==> config.mk <==
export PLATFORM = asap7
export DESIGN_NAME = counter_sequencer_flat
export DESIGN_NICKNAME = d
export VERILOG_FILES = /design/src/rtl/counter_sequencer_if.sv /design/src/rtl/counter_sequencer.sv /design/src/flat_wrapper.sv
export SDC_FILE = /design/constraint.sdc
export NUM_CORES = 1
export LEC_CHECK = 0
export BUFFER_PORTS_ARGS = -buffer_cell BUFx4_ASAP7_75t_R
export CORE_ASPECT_RATIO = 1.75
export CORE_MARGIN = 1
export CORE_UTILIZATION = 52
export CORNER = TC
export DETAILED_ROUTE_END_ITERATION = 10
export PLACE_DENSITY_LB_ADDON = 0.12
export SLEW_MARGIN = 25
export SYNTH_ARGS = -nofsm -noshare
export SYNTH_HDL_FRONTEND = slang
export SYNTH_SLANG_ARGS = --single-unit
==> constraint.sdc <==
# times in ps, capacitances in fF
create_clock -name clk -period 240 [get_ports clk]
set_clock_uncertainty 5 [all_clocks]
set_input_delay 12 -clock clk [delete_from_list [all_inputs] [get_ports clk]]
set_output_delay 12 -clock clk [all_outputs]
set_load 5 [all_outputs]
==> src/rtl/counter_sequencer_if.sv <==
// Bundle of the sequencer's configuration, control and counter-side signals.
// slave  : the sequencer itself (consumes config/control and the counter's
//          q/min_tick, drives the counter controls and status).
// master : whoever programs the sequencer together with the external counter.
//
// Signals:
//   cfg_we, cfg_period[N], cfg_mode[2], cfg_prescale[P]  configuration write
//   start, stop, irq_clr                                  control requests
//   cnt_q[N], cnt_min_tick                                counter feedback
//   cnt_syn_clr, cnt_load, cnt_en, cnt_up, cnt_d[N]       counter controls
//   busy, done, irq                                       status
interface counter_sequencer_if #(
    parameter int N = 8,
    parameter int P = 4
);
    logic         cfg_we;
    logic [N-1:0] cfg_period;
    logic [1:0]   cfg_mode;
    logic [P-1:0] cfg_prescale;
    logic         start;
    logic         stop;
    logic         irq_clr;
    logic [N-1:0] cnt_q;
    logic         cnt_min_tick;
    logic         cnt_syn_clr;
    logic         cnt_load;
    logic         cnt_en;
    logic         cnt_up;
    logic [N-1:0] cnt_d;
    logic         busy;
    logic         done;
    logic         irq;

    modport master (
        output cfg_we, cfg_period, cfg_mode, cfg_prescale,
        output start, stop, irq_clr,
        output cnt_q, cnt_min_tick,
        input  cnt_syn_clr, cnt_load, cnt_en, cnt_up, cnt_d,
        input  busy, done, irq
    );

    modport slave (
        input  cfg_we, cfg_period, cfg_mode, cfg_prescale,
        input  start, stop, irq_clr,
        input  cnt_q, cnt_min_tick,
        output cnt_syn_clr, cnt_load, cnt_en, cnt_up, cnt_d,
        output busy, done, irq
    );
endinterface

==> src/rtl/counter_sequencer.sv <==
// Interval-timing sequencer for an external N-bit up/down counter.
// Owns the counter's clear/load/enable/direction/data inputs, adds a
// prescaler, a small config register set, per-expiry done pulses and a
// sticky irq flag.
//
// Ports:
//   clk    system clock
//   reset  asynchronous, active-high reset
//   bus    counter_sequencer_if.slave (config, control, counter, status)
//
// state | meaning
// IDLE  | waiting for start; config writes accepted; counter untouched
// LOAD  | one cycle: load period (down) or clear counter (up)
// RUN   | prescaled counting; expiry on terminal tick
module counter_sequencer #(
    parameter int N = 8,
    parameter int P = 4
) (
    input logic                  clk,
    input logic                  reset,
    counter_sequencer_if.slave   bus
);
    typedef enum logic [1:0] {
        IDLE = 2'd0,
        LOAD = 2'd1,
        RUN  = 2'd2
    } state_t;

    state_t       state;
    logic [N-1:0] period_reg;
    logic [1:0]   mode_reg;
    logic [P-1:0] prescale_reg;
    logic [P-1:0] pre_cnt;
    logic         irq_reg;

    logic periodic;
    logic up;
    logic tick;
    logic terminal;
    logic expiry;
    logic reload;

    assign periodic = mode_reg[0];
    assign up       = mode_reg[1];
    assign tick     = (state == RUN) && (pre_cnt == prescale_reg);
    assign terminal = up ? (bus.cnt_q == period_reg) : bus.cnt_min_tick;
    assign expiry   = tick && terminal;
    // A stop on the expiry cycle ends the run, so the counter is not re-armed.
    assign reload   = expiry && periodic && !bus.stop;

    assign bus.cnt_load    = ((state == LOAD) && !up) || (reload && !up);
    assign bus.cnt_syn_clr = ((state == LOAD) && up)  || (reload && up);
    // stop freezes the counter value on the cycle it is seen.
    assign bus.cnt_en      = tick && !terminal && !bus.stop;
    assign bus.cnt_up      = up;
    assign bus.cnt_d       = period_reg;
    assign bus.busy        = (state != IDLE);
    assign bus.done        = expiry;
    assign bus.irq         = irq_reg;

    always_ff @(posedge clk or posedge reset) begin
        if (reset) begin
            state        <= IDLE;
            period_reg   <= '0;
            mode_reg     <= '0;
            prescale_reg <= '0;
            pre_cnt      <= '0;
            irq_reg      <= 1'b0;
        end else begin
            // Set has priority over clear.
            if (expiry) begin
                irq_reg <= 1'b1;
            end else if (bus.irq_clr) begin
                irq_reg <= 1'b0;
            end

            case (state)
                IDLE: begin
                    if (bus.cfg_we) begin
                        period_reg   <= bus.cfg_period;
                        mode_reg     <= bus.cfg_mode;
                        prescale_reg <= bus.cfg_prescale;
                    end
                    if (bus.start && !bus.stop) begin
                        state <= LOAD;
                    end
                end
                LOAD: begin
                    pre_cnt <= '0;
                    state   <= bus.stop ? IDLE : RUN;
                end
                RUN: begin
                    pre_cnt <= tick ? '0 : pre_cnt + 1'b1;
                    if (bus.stop || (expiry && !periodic)) begin
                        state <= IDLE;
                    end
                end
                default: state <= IDLE;
            endcase
        end
    end
endmodule

==> src/flat_wrapper.sv <==
// flat-port wrapper written by rule: the top's interface ports become plain ports
module counter_sequencer_flat 
#(
    parameter int N = 8,
    parameter int P = 4
)
  (clk, reset, bus_cfg_we, bus_cfg_period, bus_cfg_mode, bus_cfg_prescale, bus_start, bus_stop, bus_irq_clr, bus_cnt_q, bus_cnt_min_tick, bus_cnt_syn_clr, bus_cnt_load, bus_cnt_en, bus_cnt_up, bus_cnt_d, bus_busy, bus_done, bus_irq);
  counter_sequencer_if #(.N(N), .P(P)) bus_i ();
  input logic clk;
  input logic reset;
  input wire logic [$bits(bus_i.cfg_we)-1:0] bus_cfg_we;
  input wire logic [$bits(bus_i.cfg_period)-1:0] bus_cfg_period;
  input wire logic [$bits(bus_i.cfg_mode)-1:0] bus_cfg_mode;
  input wire logic [$bits(bus_i.cfg_prescale)-1:0] bus_cfg_prescale;
  input wire logic [$bits(bus_i.start)-1:0] bus_start;
  input wire logic [$bits(bus_i.stop)-1:0] bus_stop;
  input wire logic [$bits(bus_i.irq_clr)-1:0] bus_irq_clr;
  input wire logic [$bits(bus_i.cnt_q)-1:0] bus_cnt_q;
  input wire logic [$bits(bus_i.cnt_min_tick)-1:0] bus_cnt_min_tick;
  output wire logic [$bits(bus_i.cnt_syn_clr)-1:0] bus_cnt_syn_clr;
  output wire logic [$bits(bus_i.cnt_load)-1:0] bus_cnt_load;
  output wire logic [$bits(bus_i.cnt_en)-1:0] bus_cnt_en;
  output wire logic [$bits(bus_i.cnt_up)-1:0] bus_cnt_up;
  output wire logic [$bits(bus_i.cnt_d)-1:0] bus_cnt_d;
  output wire logic [$bits(bus_i.busy)-1:0] bus_busy;
  output wire logic [$bits(bus_i.done)-1:0] bus_done;
  output wire logic [$bits(bus_i.irq)-1:0] bus_irq;
  assign bus_i.cfg_we = bus_cfg_we;
  assign bus_i.cfg_period = bus_cfg_period;
  assign bus_i.cfg_mode = bus_cfg_mode;
  assign bus_i.cfg_prescale = bus_cfg_prescale;
  assign bus_i.start = bus_start;
  assign bus_i.stop = bus_stop;
  assign bus_i.irq_clr = bus_irq_clr;
  assign bus_i.cnt_q = bus_cnt_q;
  assign bus_i.cnt_min_tick = bus_cnt_min_tick;
  assign bus_cnt_syn_clr = bus_i.cnt_syn_clr;
  assign bus_cnt_load = bus_i.cnt_load;
  assign bus_cnt_en = bus_i.cnt_en;
  assign bus_cnt_up = bus_i.cnt_up;
  assign bus_cnt_d = bus_i.cnt_d;
  assign bus_busy = bus_i.busy;
  assign bus_done = bus_i.done;
  assign bus_irq = bus_i.irq;
  counter_sequencer #(.N(N), .P(P)) u_core (.clk(clk), .reset(reset), .bus(bus_i));
endmodule
==> flow_summary.yaml, run 1 <==
final_layout:
  design_area_um2: 29.8
  layout_common_cells: "BUFx4, BUFx2, BUFx3"
  largest_reg_flops: 8
  diodes: 0
  drive_gt1_frac: 0.563
  fillers: 150
  finish.utilization: 0.839
  instances_no_fill: 303
  final_common_cell: "BUFx4"
  nNetsFinal: 275
  area_delta_synth_final_pct: 56.3
synthesis:
  synth_top_area_cell: "DFFASRHQNx1"
  syn-cell-area_um2: 19.1
  ys_seq_area_frac: 0.417
  syn_inst: 130
  syn_area_per_cell_um2: 0.147
  ys_ff_latch: 21
  yosys_warnings: 1
  synthTopCellsByArea: "DFFASRHQNx1, NAND2x1, OA21x2"
  ys_types: 29
  synth_top_area_share: 0.417
place:
  preCtsSetupSlack_ps: -6.41
  placed_area_um2: 26.6
  numPortBuffers: 43
  place_congestion: 0.522
  post-dp-hpwl_um: 303
  dp.cells: 264
global_route:
  grt.overflow.total: 0
  grt_pass1_wl_um: 697
  gr-usage-all-layers: 0.0836
  grt_max_degree: 29
  grt_pass1_vias: 1643
clock_tree:
  path_clk_slew_ps: 34
  cts_root_buffer: "BUFx2"
  htreeDepth: 1
  numCtsBuffers: 3
  cts_num_sinks: 21
  cts_tree: "built"
  clk_path_buf_depth: 2
  clk_latency_ps: 49
status:
  outcome: "finished with violations"
  violations: "setup timing"
power:
  leakage_nw: 23.9
  switching_share: 0.391
  power_density_nw_per_um2: 20300
  p_total_mw: 0.606
  p_sw_mw: 0.237
  clockPowerShare: 0.081
  p_int_mw: 0.369
  combPwrFrac: 0.623
  peakVddDrop_v: 0.00642
  seqPwrFrac: 0.296
timing:
  hold_viol: 0
  fin_crit_ps: 296
  worst_slack_ps: -56.0
  finalCritPeriodShare: 1.23
  relSlewSlack: 0.445
  holdWs_ps: 2.31
  tns_ps: -191
  rsz0062_at_grt: "yes"
  slew_viol_final: 0
  setup_viol: 4
  fmax_mhz: 3380
  worst_slew_pin_slew_ps: 178
die:
  core_area_um2: 35.5
  die_h_um: 10.0
  die-area_um2: 65.8
  pin_count: 44
  start_util: 0.537
  die_w_um: 6.58
  rows: 29
setup_path:
  end_kind: "output pin"
  critPathRequiredTime_ps: 223
  r2r_start: "u_core.bus.cnt_d[6]$_DFFE_PP0P_"
  critPathArrivalTime_ps: 279
  cp-start-kind: "register"
  critPathKind: "register to output pin"
  r2r_slack_ps: 12
  critPathMaxFanout: 3
  r2r-end: "u_core.bus.irq$_DFFE_PP0P_"
  rr_worst_depth: 4
min_path:
  whs_endpoint: "u_core.prescale_reg[1]$_DFFE_PP0P_"
  min-delay-start: "bus_cfg_prescale[1]"
  hold_depth: 3
  hold_class: "input pin to register"
drt:
  drt_pass1_iterations: 4
  dr_total_vias: 1622
  wl_m4_um: 42
  m3WireLength_um: 261
  drc: 0
  drtIter0Drc: 25
  wl_m2_um: 117
  wl_per_cell_um: 1.49
  via_per_inst: 5.35
  final_antenna_net_count: 0
  postRouteWirelength_um: 452
job:
  cap_viol_max_count: 0
-- metal layers --
layer | vias to the layer above | global-route usage | part of all wire
M1 | 621 | - | -
M2 | 853 | 0.136 | 0.26
M3 | 113 | 0.199 | 0.58
M4 | 35 | 0.0233 | 0.093
M5 | 0 | 0.0413 | 0.069
M6 | 0 | 0 | 0
M7 | - | 0 | 0
-- cells in the mapped netlist, drive strengths merged --
| library cell | count |
|---|---|
| AO33 | 1 |
| OR2 | 1 |
| OR3 | 3 |
| NAND3 | 1 |
| TIEHI | 1 |
| XNOR2 | 5 |
| AO32 | 4 |
| NOR2 | 3 |
| OA21 | 14 |
| AO221 | 1 |
| BUF | 6 |
| AND3 | 8 |
| NAND2 | 20 |
| INV | 21 |
| AND2 | 4 |
| AOI22 | 1 |
| DFFASRHQN | 21 |
| AOI211 | 1 |
| AO21 | 3 |
| AND4 | 3 |
| XOR2 | 8 |
-- worst max-delay path by stage --
stage / start / to / slack [ps] / cells past startpoint
floorplan: u_core.state[1]$_DFFE_PP0P_ / u_core.mode_reg[0]$_DFFE_PP0P_ / 5 / 5
global placement: u_core.bus.cnt_d[7]$_DFFE_PP0P_ / bus_done / -2 / 5
detailed placement: u_core.bus.cnt_d[2]$_DFFE_PP0P_ / bus_done / -6 / 5
CTS: u_core.bus.cnt_d[2]$_DFFE_PP0P_ / bus_done / -54 / 5
global route: u_core.bus.cnt_d[6]$_DFFE_PP0P_ / bus_done / -64 / 5
finish: u_core.bus.cnt_d[6]$_DFFE_PP0P_ / bus_done / -56 / 5
-- power groups by stage --
stage / sequential (mW) / clock [mW] / combinational (mW)
5_1_grt: 0.183 / 0.0521 / 0.391
6_report: 0.180 / 0.0489 / 0.378
3_3_place_gp: 0.182 / 0 / 0.347
2_1_floorplan: 0.193 / 0 / 0.246
3_5_place_dp: 0.183 / 0 / 0.352
4_1_cts: 0.179 / 0.0486 / 0.371
-- cell families after synthesis --
kind of cell / count (synthesis) / synth area share
simple gates: 43 / 0.216
buf+inv: 27 / 0.106
compound gates: 25 / 0.147
flops: 21 / 0.417
xor+xnor: 13 / 0.112
other cells: 1 / 0.00229
-- critical path, cell delays in order (launching register included) --
cell,delay (ps)
DFFASRHQNx1,71
XOR2x2,39
AND4x2,42
AO32x1,30
AND3x2,30
BUFx6f,19
-- cell type report --
type | count | area, um2 | area share
clock buffer | 4 | 0.292 | 0.00978
inverter | 21 | 0.933 | 0.0313
multi-input combinational | 81 | 9.19 | 0.308
sequential | 21 | 7.96 | 0.267
tap | 58 | 1.69 | 0.0568
tie | 21 | 0.919 | 0.0308
timing repair buffer | 97 | 8.82 | 0.296
-- repair_timing --
action	4_1_cts	5_1_grt
endpoints found under the setup margin	4	4
pin swaps	8	4
setup buffers	3	0
gates resized for setup	11	0
hold buffers	25	7
hold endpoints to repair	16	7
Note: power is estimated with default switching activity, not from simulation.
==> run 2: changes to the inputs <==
--- a/config.mk
+++ b/config.mk
@@ -11,7 +11,7 @@
 export CORE_UTILIZATION = 52
 export CORNER = TC
 export DETAILED_ROUTE_END_ITERATION = 10
-export PLACE_DENSITY_LB_ADDON = 0.12
+export PLACE_DENSITY = 0.8
 export SLEW_MARGIN = 25
 export SYNTH_ARGS = -nofsm -noshare
 export SYNTH_HDL_FRONTEND = slang
==> flow_summary.yaml, run 2 (synthesis results as in run 1) <==
die:
  core_area_um2: 35.5
  start_util: 0.537
  die-area_um2: 65.8
  pin_count: 44
  rows: 29
  die_h_um: 10.0
  die_w_um: 6.58
place:
  place_congestion: 0.532
  preCtsSetupSlack_ps: -3.63
  post-dp-hpwl_um: 311
  dp.cells: 266
  placed_area_um2: 26.8
  numPortBuffers: 43
drt:
  postRouteWirelength_um: 495
  via_per_inst: 5.38
  dr_total_vias: 1656
  drtIter0Drc: 31
  wl_per_cell_um: 1.61
  final_antenna_net_count: 0
  drt_pass1_iterations: 3
  drc: 0
power:
  combPwrFrac: 0.614
  p_int_mw: 0.388
  clockPowerShare: 0.101
  seqPwrFrac: 0.285
  leakage_nw: 24.9
  peakVddDrop_v: 0.00678
  p_sw_mw: 0.245
  power_density_nw_per_um2: 20900
  switching_share: 0.387
  p_total_mw: 0.633
global_route:
  gr-usage-all-layers: 0.0935
  grt_pass1_vias: 1687
  grt-busiest-layer: "M3"
  grt_pass1_wl_um: 759
  grt_max_degree: 29
  grt_use_m3: 0.219
  use_m4: 0.0305
  grt.overflow.total: 0
  grt_util_m2: 0.148
final_layout:
  area_delta_synth_final_pct: 59.2
  design_area_um2: 30.4
  nNetsFinal: 280
  diodes: 0
  instances_no_fill: 308
  drive_gt1_frac: 0.572
  layout_common_cells: "BUFx4, BUFx2, BUFx3"
  final_common_cell: "BUFx4"
  finish.utilization: 0.855
  largest_reg_flops: 8
clock_tree:
  path_clk_slew_ps: 38
  clk_path_buf_depth: 2
  cts_tree: "built"
  cts_num_sinks: 21
  htreeDepth: 1
  cts_root_buffer: "BUFx2"
  numCtsBuffers: 3
  clk_latency_ps: 50
timing:
  hold_viol: 0
  setup_viol: 4
  tns_ps: -217
  fin_crit_ps: 299
  worst_slack_ps: -59.0
  holdWs_ps: 3.28
  finalCritPeriodShare: 1.25
  worst_slew_pin_slew_ps: 181
  slew_viol_final: 0
  fmax_mhz: 3340
  relSlewSlack: 0.436
  rsz0062_at_grt: "yes"
setup_path:
  end_kind: "output pin"
  cp-start-kind: "register"
  critPathKind: "register to output pin"
  critPathArrivalTime_ps: 282
  critPathRequiredTime_ps: 223
  critPathMaxFanout: 3
status:
  violations: "setup timing"
  outcome: "finished with violations"
min_path:
  hold_class: "input pin to register"
job:
  cap_viol_max_count: 0
[run 2: path summary, 6_finish.rpt]
path                       slack [ps]                                from                                  to  cells after the start
max in group asynchronous         195                               reset     u_core.bus.cnt_d[2]$_DFFE_PP0P_                      2
min                                 3                            bus_stop         u_core.state[0]$_DFFE_PP0P_                      4
max                               -59     u_core.bus.cnt_d[7]$_DFFE_PP0P_                            bus_done                      5
min in group asynchronous           5                               reset  u_core.prescale_reg[2]$_DFFE_PP0P_                      2
min reg2reg                        65          u_core.bus.irq$_DFFE_PP0P_          u_core.bus.irq$_DFFE_PP0P_                      2
max reg2reg                         9  u_core.prescale_reg[1]$_DFFE_PP0P_         u_core.state[1]$_DFFE_PP0P_                      6
[run 2: cell type report]
| cell class | instances | area, um2 |
|---|---|---|
| Clock buffer | 4 | 0.423 |
| Fill cell | 146 | 5.16 |
| Inverter | 21 | 0.933 |
| Multi-Input combinational cell | 81 | 9.19 |
| Sequential cell | 21 | 7.96 |
| Tap cell | 58 | 1.69 |
| Tie cell | 21 | 0.919 |
| Timing Repair Buffer | 102 | 9.24 |
[run 2: power by group through the flow]
| stage | Sequential, mW | Clock (mW) | Combinational [mW] |
|---|---|---|---|
| after floorplan | 0.193 | 0 | 0.246 |
| after global placement | 0.183 | 0 | 0.351 |
| after detailed placement | 0.184 | 0 | 0.355 |
| after CTS | 0.180 | 0.0633 | 0.376 |
| after global routing | 0.183 | 0.0665 | 0.400 |
| final | 0.181 | 0.0641 | 0.389 |
[run 2: critical path: stages, from the launching register on]
cell and delay (ps):
DFFASRHQNx1 72, XOR2x2 39, AND4x2 40, AO32x1 30
AND3x2 31, BUFx6f 20
[run 2: timing repair]
item / CTS / global route
resized for setup: 11 / 0
setup buffers: 3 / 2
hold buffers: 33 / 0
pin swaps: 11 / 5
hold endpoints to repair: 16 / 0
setup endpoints to repair: 4 / 4
[run 2: metal layers]
metal	vias up	share of wire	routed length [um]
M7	-	0	0
M2	888	0.27	136
M3	107	0.57	282
M5	0	0.073	36
M6	0	0	0
M4	30	0.081	40
M1	631	-	-
